==> config.mk <==
export PLATFORM = asap7
export DESIGN_NAME = hc595_chain_rx
export DESIGN_NICKNAME = d
export VERILOG_FILES = /design/src/rtl/hc595_chain_rx.sv
export SDC_FILE = /design/constraint.sdc
export NUM_CORES = 1
export LEC_CHECK = 0
export ABC_CLOCK_PERIOD_IN_PS = 710
export BUFFER_PORTS_ARGS = -buffer_cell BUFx2_ASAP7_75t_R
export CORE_UTILIZATION = 50
export CORNER = WC
export DETAILED_ROUTE_END_ITERATION = 8
export HOLD_SLACK_MARGIN = 10.0
export PLACE_DENSITY_LB_ADDON = 0.05
export SLEW_MARGIN = 20
export SYNTH_ARGS = -nofsm -noshare
export SYNTH_HDL_FRONTEND = slang
export SYNTH_SLANG_ARGS = --single-unit
export TNS_END_PERCENT = 5
==> constraint.sdc <==
# times in ps, capacitances in fF
create_clock -name clk_in -period 710 [get_ports clk_in]
set_clock_uncertainty 10 [all_clocks]
set_input_delay 71 -clock clk_in [delete_from_list [all_inputs] [get_ports clk_in]]
set_output_delay 71 -clock clk_in [all_outputs]
set_load 2 [all_outputs]
==> src/rtl/hc595_chain_rx.sv <==
// hc595_chain_rx -- behavioural receive side of a two-device 74HC595 chain.
//
// Oversamples the driver's SCK/SER/RCK lines on the system clock, shifts
// and latches like the real chain does, then decodes each latched word
// (active-low one-hot digit select in the upper byte, segments in the
// lower byte) into a per-digit segment memory.
//
// Ports:
//   clk_in       system clock
//   rst_n_in     asynchronous active-low reset
//   sclk_in      595 SCK (asynchronous)
//   sdio_in      595 SER
//   rclk_in      595 RCK (asynchronous)
//   shift_q      current shift-register contents
//   par_out      storage-register contents
//   latch_pulse  one-cycle pulse when par_out updates
//   digit_upd    one-cycle pulse when a digit slot is written
//   digit_idx    index of the last written slot
//   digits_out   segment memory, slot i at [SEG_BITS*i +: SEG_BITS]
//   frame_err    last frame's bit count differed from CHAIN_BITS
//   err_cnt      saturating count of bad frames

// Per-line synchronizer plus previous-sample flop for rising-edge detect.
module hc595_sync #(
  parameter int STAGES = 2
) (
  input  logic clk_in,
  input  logic rst_n_in,
  input  logic d,
  output logic q,
  output logic rise
);
  logic [STAGES-1:0] pipe;
  logic              prev;

  always_ff @(posedge clk_in or negedge rst_n_in) begin
    if (!rst_n_in) begin
      pipe <= '0;
      prev <= 1'b0;
    end else begin
      pipe <= {pipe[STAGES-2:0], d};
      prev <= pipe[STAGES-1];
    end
  end

  assign q    = pipe[STAGES-1];
  assign rise = pipe[STAGES-1] & ~prev;
endmodule

module hc595_chain_rx #(
  parameter int SEG_BITS    = 8,
  parameter int SEL_BITS    = 8,
  parameter int SYNC_STAGES = 2
) (
  input  logic                               clk_in,
  input  logic                               rst_n_in,
  input  logic                               sclk_in,
  input  logic                               sdio_in,
  input  logic                               rclk_in,
  output logic [SEL_BITS+SEG_BITS-1:0]       shift_q,
  output logic [SEL_BITS+SEG_BITS-1:0]       par_out,
  output logic                               latch_pulse,
  output logic                               digit_upd,
  output logic [$clog2(SEL_BITS)-1:0]        digit_idx,
  output logic [SEL_BITS*SEG_BITS-1:0]       digits_out,
  output logic                               frame_err,
  output logic [7:0]                         err_cnt
);
  localparam int CHAIN_BITS = SEL_BITS + SEG_BITS;
  localparam int IDX_W      = $clog2(SEL_BITS);
  localparam int CNT_W      = IDX_W + 1;

  // Line order in the sync array: 0 = sclk, 1 = sdio, 2 = rclk. All three
  // share the same depth so sdio is aligned with the sclk edge it belongs to.
  logic [2:0] lines, syncd, rise;
  assign lines = {rclk_in, sdio_in, sclk_in};

  hc595_sync #(.STAGES(SYNC_STAGES)) u_sync [2:0] (
    .clk_in   (clk_in),
    .rst_n_in (rst_n_in),
    .d        (lines),
    .q        (syncd),
    .rise     (rise)
  );

  logic sclk_rise, rclk_rise, sdio_s;
  assign sclk_rise = rise[0];
  assign sdio_s    = syncd[1];
  assign rclk_rise = rise[2];

  logic [7:0] bit_cnt;
  logic       bad_len;
  assign bad_len = (bit_cnt != 8'(CHAIN_BITS));

  // Shift / latch. On a coincident sclk+rclk edge the latch takes the
  // pre-shift value (non-blocking read of shift_q) and the shifted-in bit
  // is counted towards the next frame.
  always_ff @(posedge clk_in or negedge rst_n_in) begin
    if (!rst_n_in) begin
      shift_q     <= '0;
      par_out     <= '0;
      bit_cnt     <= '0;
      latch_pulse <= 1'b0;
      frame_err   <= 1'b0;
      err_cnt     <= '0;
    end else begin
      latch_pulse <= rclk_rise;
      if (sclk_rise)
        shift_q <= {shift_q[CHAIN_BITS-2:0], sdio_s};
      if (rclk_rise) begin
        par_out   <= shift_q;
        frame_err <= bad_len;
        bit_cnt   <= sclk_rise ? 8'd1 : 8'd0;
        if (bad_len && err_cnt != 8'hFF)
          err_cnt <= err_cnt + 8'd1;
      end else if (sclk_rise && bit_cnt != 8'hFF) begin
        bit_cnt <= bit_cnt + 8'd1;
      end
    end
  end

  // Digit decode of the latched word: valid only for exactly one low bit.
  logic [SEL_BITS-1:0] sel;
  logic [SEG_BITS-1:0] seg;
  logic [CNT_W-1:0]    zero_cnt;
  logic [IDX_W-1:0]    zero_idx;
  logic                sel_ok;

  assign sel = par_out[CHAIN_BITS-1:SEG_BITS];
  assign seg = par_out[SEG_BITS-1:0];

  always_comb begin
    zero_cnt = '0;
    zero_idx = '0;
    for (int i = 0; i < SEL_BITS; i++) begin
      if (!sel[i]) begin
        zero_cnt = zero_cnt + CNT_W'(1);
        zero_idx = IDX_W'(i);
      end
    end
  end
  assign sel_ok = (zero_cnt == CNT_W'(1));

  logic [SEL_BITS-1:0][SEG_BITS-1:0] mem;
  assign digits_out = mem;

  always_ff @(posedge clk_in or negedge rst_n_in) begin
    if (!rst_n_in) begin
      mem       <= '1;
      digit_idx <= '0;
      digit_upd <= 1'b0;
    end else begin
      digit_upd <= 1'b0;
      if (latch_pulse && sel_ok) begin
        mem[zero_idx] <= seg;
        digit_idx     <= zero_idx;
        digit_upd     <= 1'b1;
      end
    end
  end
endmodule
==> impl_metrics.prom, run 1 <==
# TYPE chip_impl_metric gauge
chip_impl_metric{name="layout-drive-gt1-share",unit=""} 0.358
chip_impl_metric{name="tritoncts.num_buffers",unit=""} 17
chip_impl_info{name="netlist.top_cell.by_area",value="DFFASRHQNx1"} 1
chip_impl_metric{name="finish.net_count",unit=""} 822
chip_impl_metric{name="initial_utilization",unit=""} 0.513
chip_impl_metric{name="n_fill_cell",unit=""} 921
chip_impl_metric{name="global_route_usage_over_all_layers",unit=""} 0.0966
chip_impl_metric{name="die_area",unit="um2"} 225
chip_impl_metric{name="detailedPlacementHpwl",unit="mm"} 1.21
chip_impl_info{name="yosys-top-cells-count",value="DFFASRHQNx1, INVx1, OA21x2"} 1
chip_impl_metric{name="switch_share",unit=""} 0.338
chip_impl_metric{name="p_comb_frac",unit=""} 0.387
chip_impl_metric{name="area_delta_synth_final",unit="%"} 24.9
chip_impl_metric{name="avgViaCountPerCell",unit=""} 6.48
chip_impl_metric{name="synthesis.area",unit="um2"} 84.4
chip_impl_info{name="run_status",value="finished, final reports clean"} 1
chip_impl_metric{name="timing.hold.ws",unit="ps"} 28.1
chip_impl_metric{name="num_vias",unit=""} 5977
chip_impl_metric{name="yosys.area_share.adder",unit=""} 0.00397
chip_impl_metric{name="pwr-share-seq",unit=""} 0.369
chip_impl_info{name="grt_setup_unrepaired",value="no"} 1
chip_impl_metric{name="max_cap_violations",unit=""} 0
chip_impl_metric{name="min_period",unit="ps"} 693
chip_impl_info{name="ctsRootBufferMaster",value="BUFx4"} 1
chip_impl_metric{name="cts_htree_levels",unit=""} 4
chip_impl_metric{name="ys_async_sr_fraction",unit=""} 1.00
chip_impl_metric{name="wire_length_reported_by_the_detailed_router",unit="mm"} 1.73
chip_impl_metric{name="clk-insertion-delay-late",unit="ps"} 123
chip_impl_info{name="setup.worst_path.class",value="register to register"} 1
chip_impl_metric{name="p_switching",unit="uW"} 242
chip_impl_metric{name="synth_seq_area_share",unit=""} 0.566
chip_impl_metric{name="synth-simple-area-share",unit=""} 0.133
chip_impl_metric{name="boundaryPins",unit=""} 115
chip_impl_metric{name="io_buffers",unit=""} 114
chip_impl_metric{name="drt.antenna.violating_nets",unit=""} 0
chip_impl_metric{name="setup_viol",unit=""} 0
chip_impl_metric{name="irDropWorstVdd",unit="mV"} 1.81
chip_impl_info{name="top_count_cell_post_synth",value="DFFASRHQNx1"} 1
chip_impl_metric{name="min_period_over_period",unit=""} 0.976
chip_impl_metric{name="die_width",unit="um"} 15.0
chip_impl_metric{name="critPathMaxFanout",unit=""} 16
chip_impl_metric{name="slew_headroom",unit=""} 0.327
chip_impl_metric{name="num_rows",unit=""} 47
chip_impl_info{name="tritoncts",value="done"} 1
chip_impl_metric{name="pin_count_of_the_biggest_net_entering_global_routing",unit=""} 61
chip_impl_metric{name="placeableCoreArea",unit="um2"} 164
chip_impl_metric{name="synth_top_area_share",unit=""} 0.566
chip_impl_info{name="postSynth.topFlopCell",value="DFFASRHQNx1"} 1
chip_impl_metric{name="route.detailed.wl_per_inst",unit="um"} 1.88
chip_impl_metric{name="drt_first_iter_violations",unit=""} 124
chip_impl_info{name="hold_class",value="input pin to asynchronous set/reset pin"} 1
chip_impl_metric{name="synth.avg_cell_area",unit="um2"} 0.150
chip_impl_metric{name="setup.reg_to_reg.worst_slack",unit="ps"} 17
chip_impl_metric{name="clk_pin_slew_worst_paths",unit="ps"} 22
chip_impl_metric{name="ctsLongestPathBuffers",unit=""} 2
chip_impl_metric{name="drtPass1Iterations",unit=""} 4
chip_impl_info{name="worst_r2r_startpoint",value="par_out[10]"} 1
chip_impl_metric{name="cell_internal_pwr",unit="uW"} 474
chip_impl_metric{name="cellLeakagePower",unit="uW"} 0.980
chip_impl_metric{name="synthCells",unit=""} 561
chip_impl_metric{name="synth-xor-area-share",unit=""} 0.0209
chip_impl_metric{name="clock-sinks",unit=""} 126
chip_impl_metric{name="n_diodes",unit=""} 0
chip_impl_metric{name="critPathArrivalTime",unit="ps"} 771
chip_impl_metric{name="gr-total-overflow",unit=""} 0
chip_impl_metric{name="power_per_cell_area",unit="nW/um2"} 6810
chip_impl_metric{name="critical_path_required_time",unit="ps"} 788
chip_impl_metric{name="yosysWarnings",unit=""} 1
chip_impl_metric{name="clock.fmax",unit="GHz"} 1.44
chip_impl_info{name="synth_comb_area_leader",value="compound AO/OA/AOI/OAI gates"} 1
chip_impl_metric{name="tightest_pin_transition",unit="ps"} 215
chip_impl_metric{name="post_synthesis_compound_gate_area_fraction",unit=""} 0.180
chip_impl_metric{name="ys_types",unit=""} 31
chip_impl_info{name="cp-start-kind",value="register"} 1
chip_impl_metric{name="share_clk_of_total_power",unit=""} 0.244
chip_impl_metric{name="tns",unit="ps"} 0
chip_impl_metric{name="timing_max_transition_violations_final",unit=""} 0
chip_impl_metric{name="drc_errors",unit=""} 0
chip_impl_metric{name="synth-seq-cells",unit=""} 126
chip_impl_metric{name="die_h",unit="um"} 15.0
chip_impl_info{name="ys_top_cells_by_area",value="DFFASRHQNx1, OA21x2, INVx1"} 1
chip_impl_metric{name="gp_congestion",unit=""} 0.575
chip_impl_metric{name="timing.reg2reg.worst_path_depth",unit=""} 8
chip_impl_metric{name="grt_pass1_vias",unit=""} 5585
chip_impl_metric{name="grt_first_pass_wirelength",unit="mm"} 2.78
chip_impl_info{name="rr_endpoint",value="digits_out[51]"} 1
chip_impl_info{name="endpoint_kind",value="register"} 1
chip_impl_metric{name="timing.final.hold_violations",unit=""} 0
## how the worst max path moves through the flow
stage                            from        endpoint
final                     par_out[10]  digits_out[51]
after global routing      par_out[10]   digits_out[3]
after CTS                 par_out[10]   digits_out[7]
after detailed placement  par_out[10]  digits_out[21]
after global placement    par_out[10]   digits_out[7]
after floorplan           par_out[10]  digits_out[54]
## power by group through the flow
stage               clock, uW  sequential, uW  combinational, uW
global route              183             268                293
floorplan                   0             261                199
detailed placement          0             267                278
global placement            0             267                275
finish                    175             264                277
CTS                       177             264                280
## layout make-up
class,instances,area (um2),area share
Tap cell,94,2.74,0.0260
Sequential cell,126,47.8,0.453
Multi-Input combinational cell,285,28.5,0.270
Clock buffer,22,4.39,0.0417
Inverter,121,5.29,0.0502
Timing Repair Buffer,139,10.3,0.0976
Clock inverter,10,0.889,0.00844
Tie cell,126,5.51,0.0523
## critical path: stages (launching register included)
cell and delay [ps]:
DFFASRHQNx1 97, XNOR2x2 51, XNOR2x2 55, FAx1 117
AO211x2 60, OR4x1 67, OR3x1 117, NAND2x1 42
OA21x2 39
## flip-flops by register name, summed over array words and instances (netlist names)
signal	cells
digits_out	64
par_out	16
shift_q	16
bit_cnt	8
err_cnt	8
u_sync.pipe	6
digit_idx	3
u_sync.prev	2
digit_upd	1
frame_err	1
latch_pulse	1
## routing by layer
| layer | vias to the layer above | wire [um] | track usage |
|---|---|---|---|
| M3 | 378 | 881 | 0.199 |
| M2 | 3345 | 632 | 0.215 |
| M4 | 80 | 161 | 0.0325 |
| M1 | 2174 | - | - |
| M7 | - | 0 | 0 |
| M6 | 0 | 0 | 0 |
| M5 | 0 | 58 | 0.0284 |
## per-stage QoR
| stage | cell area [um2] | cells | power [uW] | worst slack, ps | utilization |
|---|---|---|---|---|---|
| after global routing | 105 | 923 | 744 | 2.47 | 0.641 |
| after floorplan | 89.8 | 686 | 461 | 23.5 | - |
| after CTS | 105 | 920 | 721 | 20.2 | 0.639 |
| final | 105 | 923 | 717 | 16.8 | 0.641 |
| after detailed placement | 99.0 | 876 | 545 | 26.7 | 0.602 |
| after global placement | 99.0 | 876 | 541 | 39.9 | 0.602 |
## cell usage in the layout, fill, tap and decap left out, drive strengths merged
cell type,netlist,final
AND4,1,1
OA21,100,100
OA22,1,1
OR5,4,4
DFFASRHQN,126,126
FA,1,1
AND3,4,4
AOI211,1,1
NAND2,40,40
OR4,17,17
OR3,36,36
TIEHI,1,126
XOR2,2,2
XNOR2,9,9
AO211,2,2
OA211,2,2
AND2,4,4
AOI21,2,2
OR2,4,4
AO21,40,40
AND5,1,1
MAJ,1,1
OAI21,2,2
INV,121,131
NOR2,11,11
BUF,28,161
## cell families after synthesis
kind of cell | count (synthesis)
adder cells (fa/ha/maj) | 2
AO/OA/AOI/OAI | 150
AND/OR/NAND/NOR | 122
other | 1
XOR/XNOR | 11
buffers and inverters | 149
flip-flops | 126
## timing repair
action | CTS | global route
endpoints found under the setup margin | 0 | 0
setup buffers | 0 | 0
gates resized for setup | 0 | 0
hold buffers | 12 | 3
hold endpoints to repair | 70 | 3
Power figures use the tool's default switching activity.
==> inputs of run 2 (changes only) <==
ABC_CLOCK_PERIOD_IN_PS = 770   (was 710)
CELL_PAD_IN_SITES_DETAIL_PLACEMENT = 1   (was not set)
CELL_PAD_IN_SITES_GLOBAL_PLACEMENT = 1   (was not set)
CORE_UTILIZATION = 46   (was 50)
clock period = 770 ps   (was 710 ps; I/O delays follow)
==> impl_metrics.prom, run 2 (synthesis results as in run 1) <==
# TYPE chip_impl_metric gauge
chip_impl_metric{name="finish.net_count",unit=""} 820
chip_impl_metric{name="die_h",unit="um"} 15.5
chip_impl_metric{name="irDropWorstVdd",unit="mV"} 1.70
chip_impl_info{name="endpoint",value="digits_out[52]"} 1
chip_impl_info{name="timing.critical_path.from",value="par_out[9]"} 1
chip_impl_info{name="tritoncts",value="done"} 1
chip_impl_metric{name="setup_viol",unit=""} 0
chip_impl_metric{name="avgViaCountPerCell",unit=""} 6.42
chip_impl_metric{name="critPathMaxFanout",unit=""} 16
chip_impl_metric{name="max_cap_violations",unit=""} 0
chip_impl_metric{name="tritoncts.num_buffers",unit=""} 17
chip_impl_metric{name="timing.reg2reg.worst_path_depth",unit=""} 8
chip_impl_metric{name="critical_path_required_time",unit="ps"} 848
chip_impl_metric{name="cts_resized",unit=""} 0
chip_impl_info{name="critical-path-top-delay-family",value="simple AND/OR/NAND/NOR gates"} 1
chip_impl_metric{name="setup.reg_to_reg.worst_slack",unit="ps"} 50
chip_impl_metric{name="initial_utilization",unit=""} 0.472
chip_impl_info{name="run_status",value="finished, final reports clean"} 1
chip_impl_info{name="grt_setup_unrepaired",value="no"} 1
chip_impl_metric{name="global_route_usage_over_all_layers",unit=""} 0.0969
chip_impl_metric{name="detailedPlacementHpwl",unit="mm"} 1.33
chip_impl_metric{name="pin_count_of_the_biggest_net_entering_global_routing",unit=""} 66
chip_impl_info{name="cp-start-kind",value="register"} 1
chip_impl_metric{name="die_width",unit="um"} 15.5
chip_impl_metric{name="grt_first_pass_wirelength",unit="mm"} 2.97
chip_impl_info{name="hold_class",value="input pin to asynchronous set/reset pin"} 1
chip_impl_metric{name="timing.final.hold_violations",unit=""} 0
chip_impl_info{name="worst_r2r_startpoint",value="par_out[9]"} 1
chip_impl_metric{name="wl_m3",unit="um"} 990
chip_impl_metric{name="cellLeakagePower",unit="uW"} 0.984
chip_impl_metric{name="gr-total-overflow",unit=""} 0
chip_impl_metric{name="tns",unit="ps"} 0
chip_impl_metric{name="route.detailed.wl_per_inst",unit="um"} 2.05
chip_impl_metric{name="worst-path-buf-inv",unit=""} 0
chip_impl_info{name="cp_cell_sequence",value="XNOR2x2 > XNOR2x2 > FAx1 > AO211x2 > OR4x1 > OR3x1 > NAND2x1 > OA21x2"} 1
chip_impl_metric{name="layout-drive-gt1-share",unit=""} 0.357
chip_impl_metric{name="min_period_over_period",unit=""} 0.935
chip_impl_info{name="ctsRootBufferMaster",value="BUFx4"} 1
chip_impl_metric{name="power",unit="uW"} 670
chip_impl_metric{name="cts_htree_levels",unit=""} 4
chip_impl_metric{name="area_delta_synth_final",unit="%"} 25.2
chip_impl_metric{name="ctsLongestPathBuffers",unit=""} 2
chip_impl_info{name="critPathMostFrequentCell",value="XNOR2x2"} 1
chip_impl_metric{name="clk-insertion-delay-late",unit="ps"} 122
chip_impl_metric{name="drc_errors",unit=""} 0
chip_impl_metric{name="post-cts-setup-buffers",unit=""} 0
chip_impl_metric{name="drt_first_iter_violations",unit=""} 135
chip_impl_metric{name="min_period",unit="ps"} 720
chip_impl_metric{name="gp_congestion",unit=""} 0.572
chip_impl_metric{name="boundaryPins",unit=""} 115
chip_impl_metric{name="wire_length_reported_by_the_detailed_router",unit="mm"} 1.90
chip_impl_metric{name="largest_register_ff_count",unit=""} 64
chip_impl_info{name="endpoint_kind",value="register"} 1
chip_impl_metric{name="io_buffers",unit=""} 114
chip_impl_metric{name="tightest_pin_transition",unit="ps"} 230
chip_impl_metric{name="n_fill_cell",unit=""} 1318
chip_impl_info{name="layout_commonest_cell",value="BUFx2"} 1
chip_impl_metric{name="critPathArrivalTime",unit="ps"} 798
chip_impl_metric{name="clock.fmax",unit="GHz"} 1.39
chip_impl_metric{name="slew_headroom",unit=""} 0.280
chip_impl_metric{name="timing_max_transition_violations_final",unit=""} 0
chip_impl_metric{name="n_diodes",unit=""} 0
chip_impl_metric{name="m4WireLength",unit="um"} 141
chip_impl_metric{name="worstSetupPathDepth",unit=""} 8
chip_impl_metric{name="placeableCoreArea",unit="um2"} 179
chip_impl_info{name="highest_delay_cell_along_the_critical_path",value="DFFASRHQNx1"} 1
chip_impl_metric{name="grt_pass1_vias",unit=""} 5603
chip_impl_metric{name="drt.antenna.violating_nets",unit=""} 0
chip_impl_metric{name="num_vias",unit=""} 5941
chip_impl_info{name="setup.worst_path.class",value="register to register"} 1
chip_impl_metric{name="power_per_cell_area",unit="nW/um2"} 6340
chip_impl_metric{name="wl_m2",unit="um"} 700
chip_impl_metric{name="drtPass1Iterations",unit=""} 4
chip_impl_metric{name="num_rows",unit=""} 49
chip_impl_metric{name="die_area",unit="um2"} 242
chip_impl_info{name="most_frequent_cells_in_the_layout",value="BUFx2, DFFASRHQNx1, TIEHIx1, INVx1, OA21x2"} 1
chip_impl_metric{name="clock-sinks",unit=""} 126
chip_impl_metric{name="postCtsHoldBufs",unit=""} 12
chip_impl_info{name="rr_endpoint",value="digits_out[52]"} 1
chip_impl_metric{name="cpPeakStageDelay",unit="ps"} 117
chip_impl_metric{name="clk_pin_slew_worst_paths",unit="ps"} 22
[run 2: worst min path at each step]
stage                              to  slack, ps  cells after the start
finish                 digits_out[16]         23                      3
CTS                 u_sync[2].pipe[0]         20                      4
floorplan               digits_out[0]         24                      0
global placement    u_sync[1].pipe[1]         58                      1
detailed placement  u_sync[2].pipe[1]         59                      1
global route        u_sync[2].pipe[0]         17                      4
[run 2: metal layers]
metal | vias up | share of wire | track usage
M1 | 2170 | - | -
M2 | 3363 | 0.37 | 0.214
M3 | 328 | 0.52 | 0.205
M4 | 80 | 0.074 | 0.0259
M5 | 0 | 0.034 | 0.0280
M6 | 0 | 0 | 0
M7 | - | 0 | 0
[run 2: power breakdown]
part	switching (uW)	leakage, uW	internal [uW]
logic	132	0.572	125
registers	30.6	0.303	214
clock network	60.8	0.110	107
total	223	0.984	446
[run 2: final cells by class]
| type | instances | area (um2) | share of cell area |
|---|---|---|---|
| sequential | 126 | 47.8 | 0.452 |
| multi-input combinational | 285 | 28.5 | 0.270 |
| timing repair buffer | 137 | 10.2 | 0.0967 |
| tie | 126 | 5.51 | 0.0522 |
| inverter | 121 | 5.29 | 0.0501 |
| clock buffer | 26 | 5.03 | 0.0476 |
| tap | 98 | 2.86 | 0.0270 |
| clock inverter | 6 | 0.510 | 0.00483 |
[run 2: worst register-to-register path: stages, from the launching register on]
cell and delay (ps):
DFFASRHQNx1 117, XNOR2x2 57, XNOR2x2 55, FAx1 116
AO211x2 59, OR4x1 68, OR3x1 116, NAND2x1 49
OA21x2 41
[run 2: stage by stage]
step	hold slack, ps	worst slack, ps	utilization	cells	instance area, um2
final	23.4	50.0	0.592	925	106
after global routing	16.7	16.8	0.592	925	106
after global placement	58.4	72.1	0.554	879	99.0
after detailed placement	58.7	53.4	0.556	881	99.3
after floorplan	24.2	83.5	-	686	89.8
after CTS	19.9	49.0	0.592	925	106
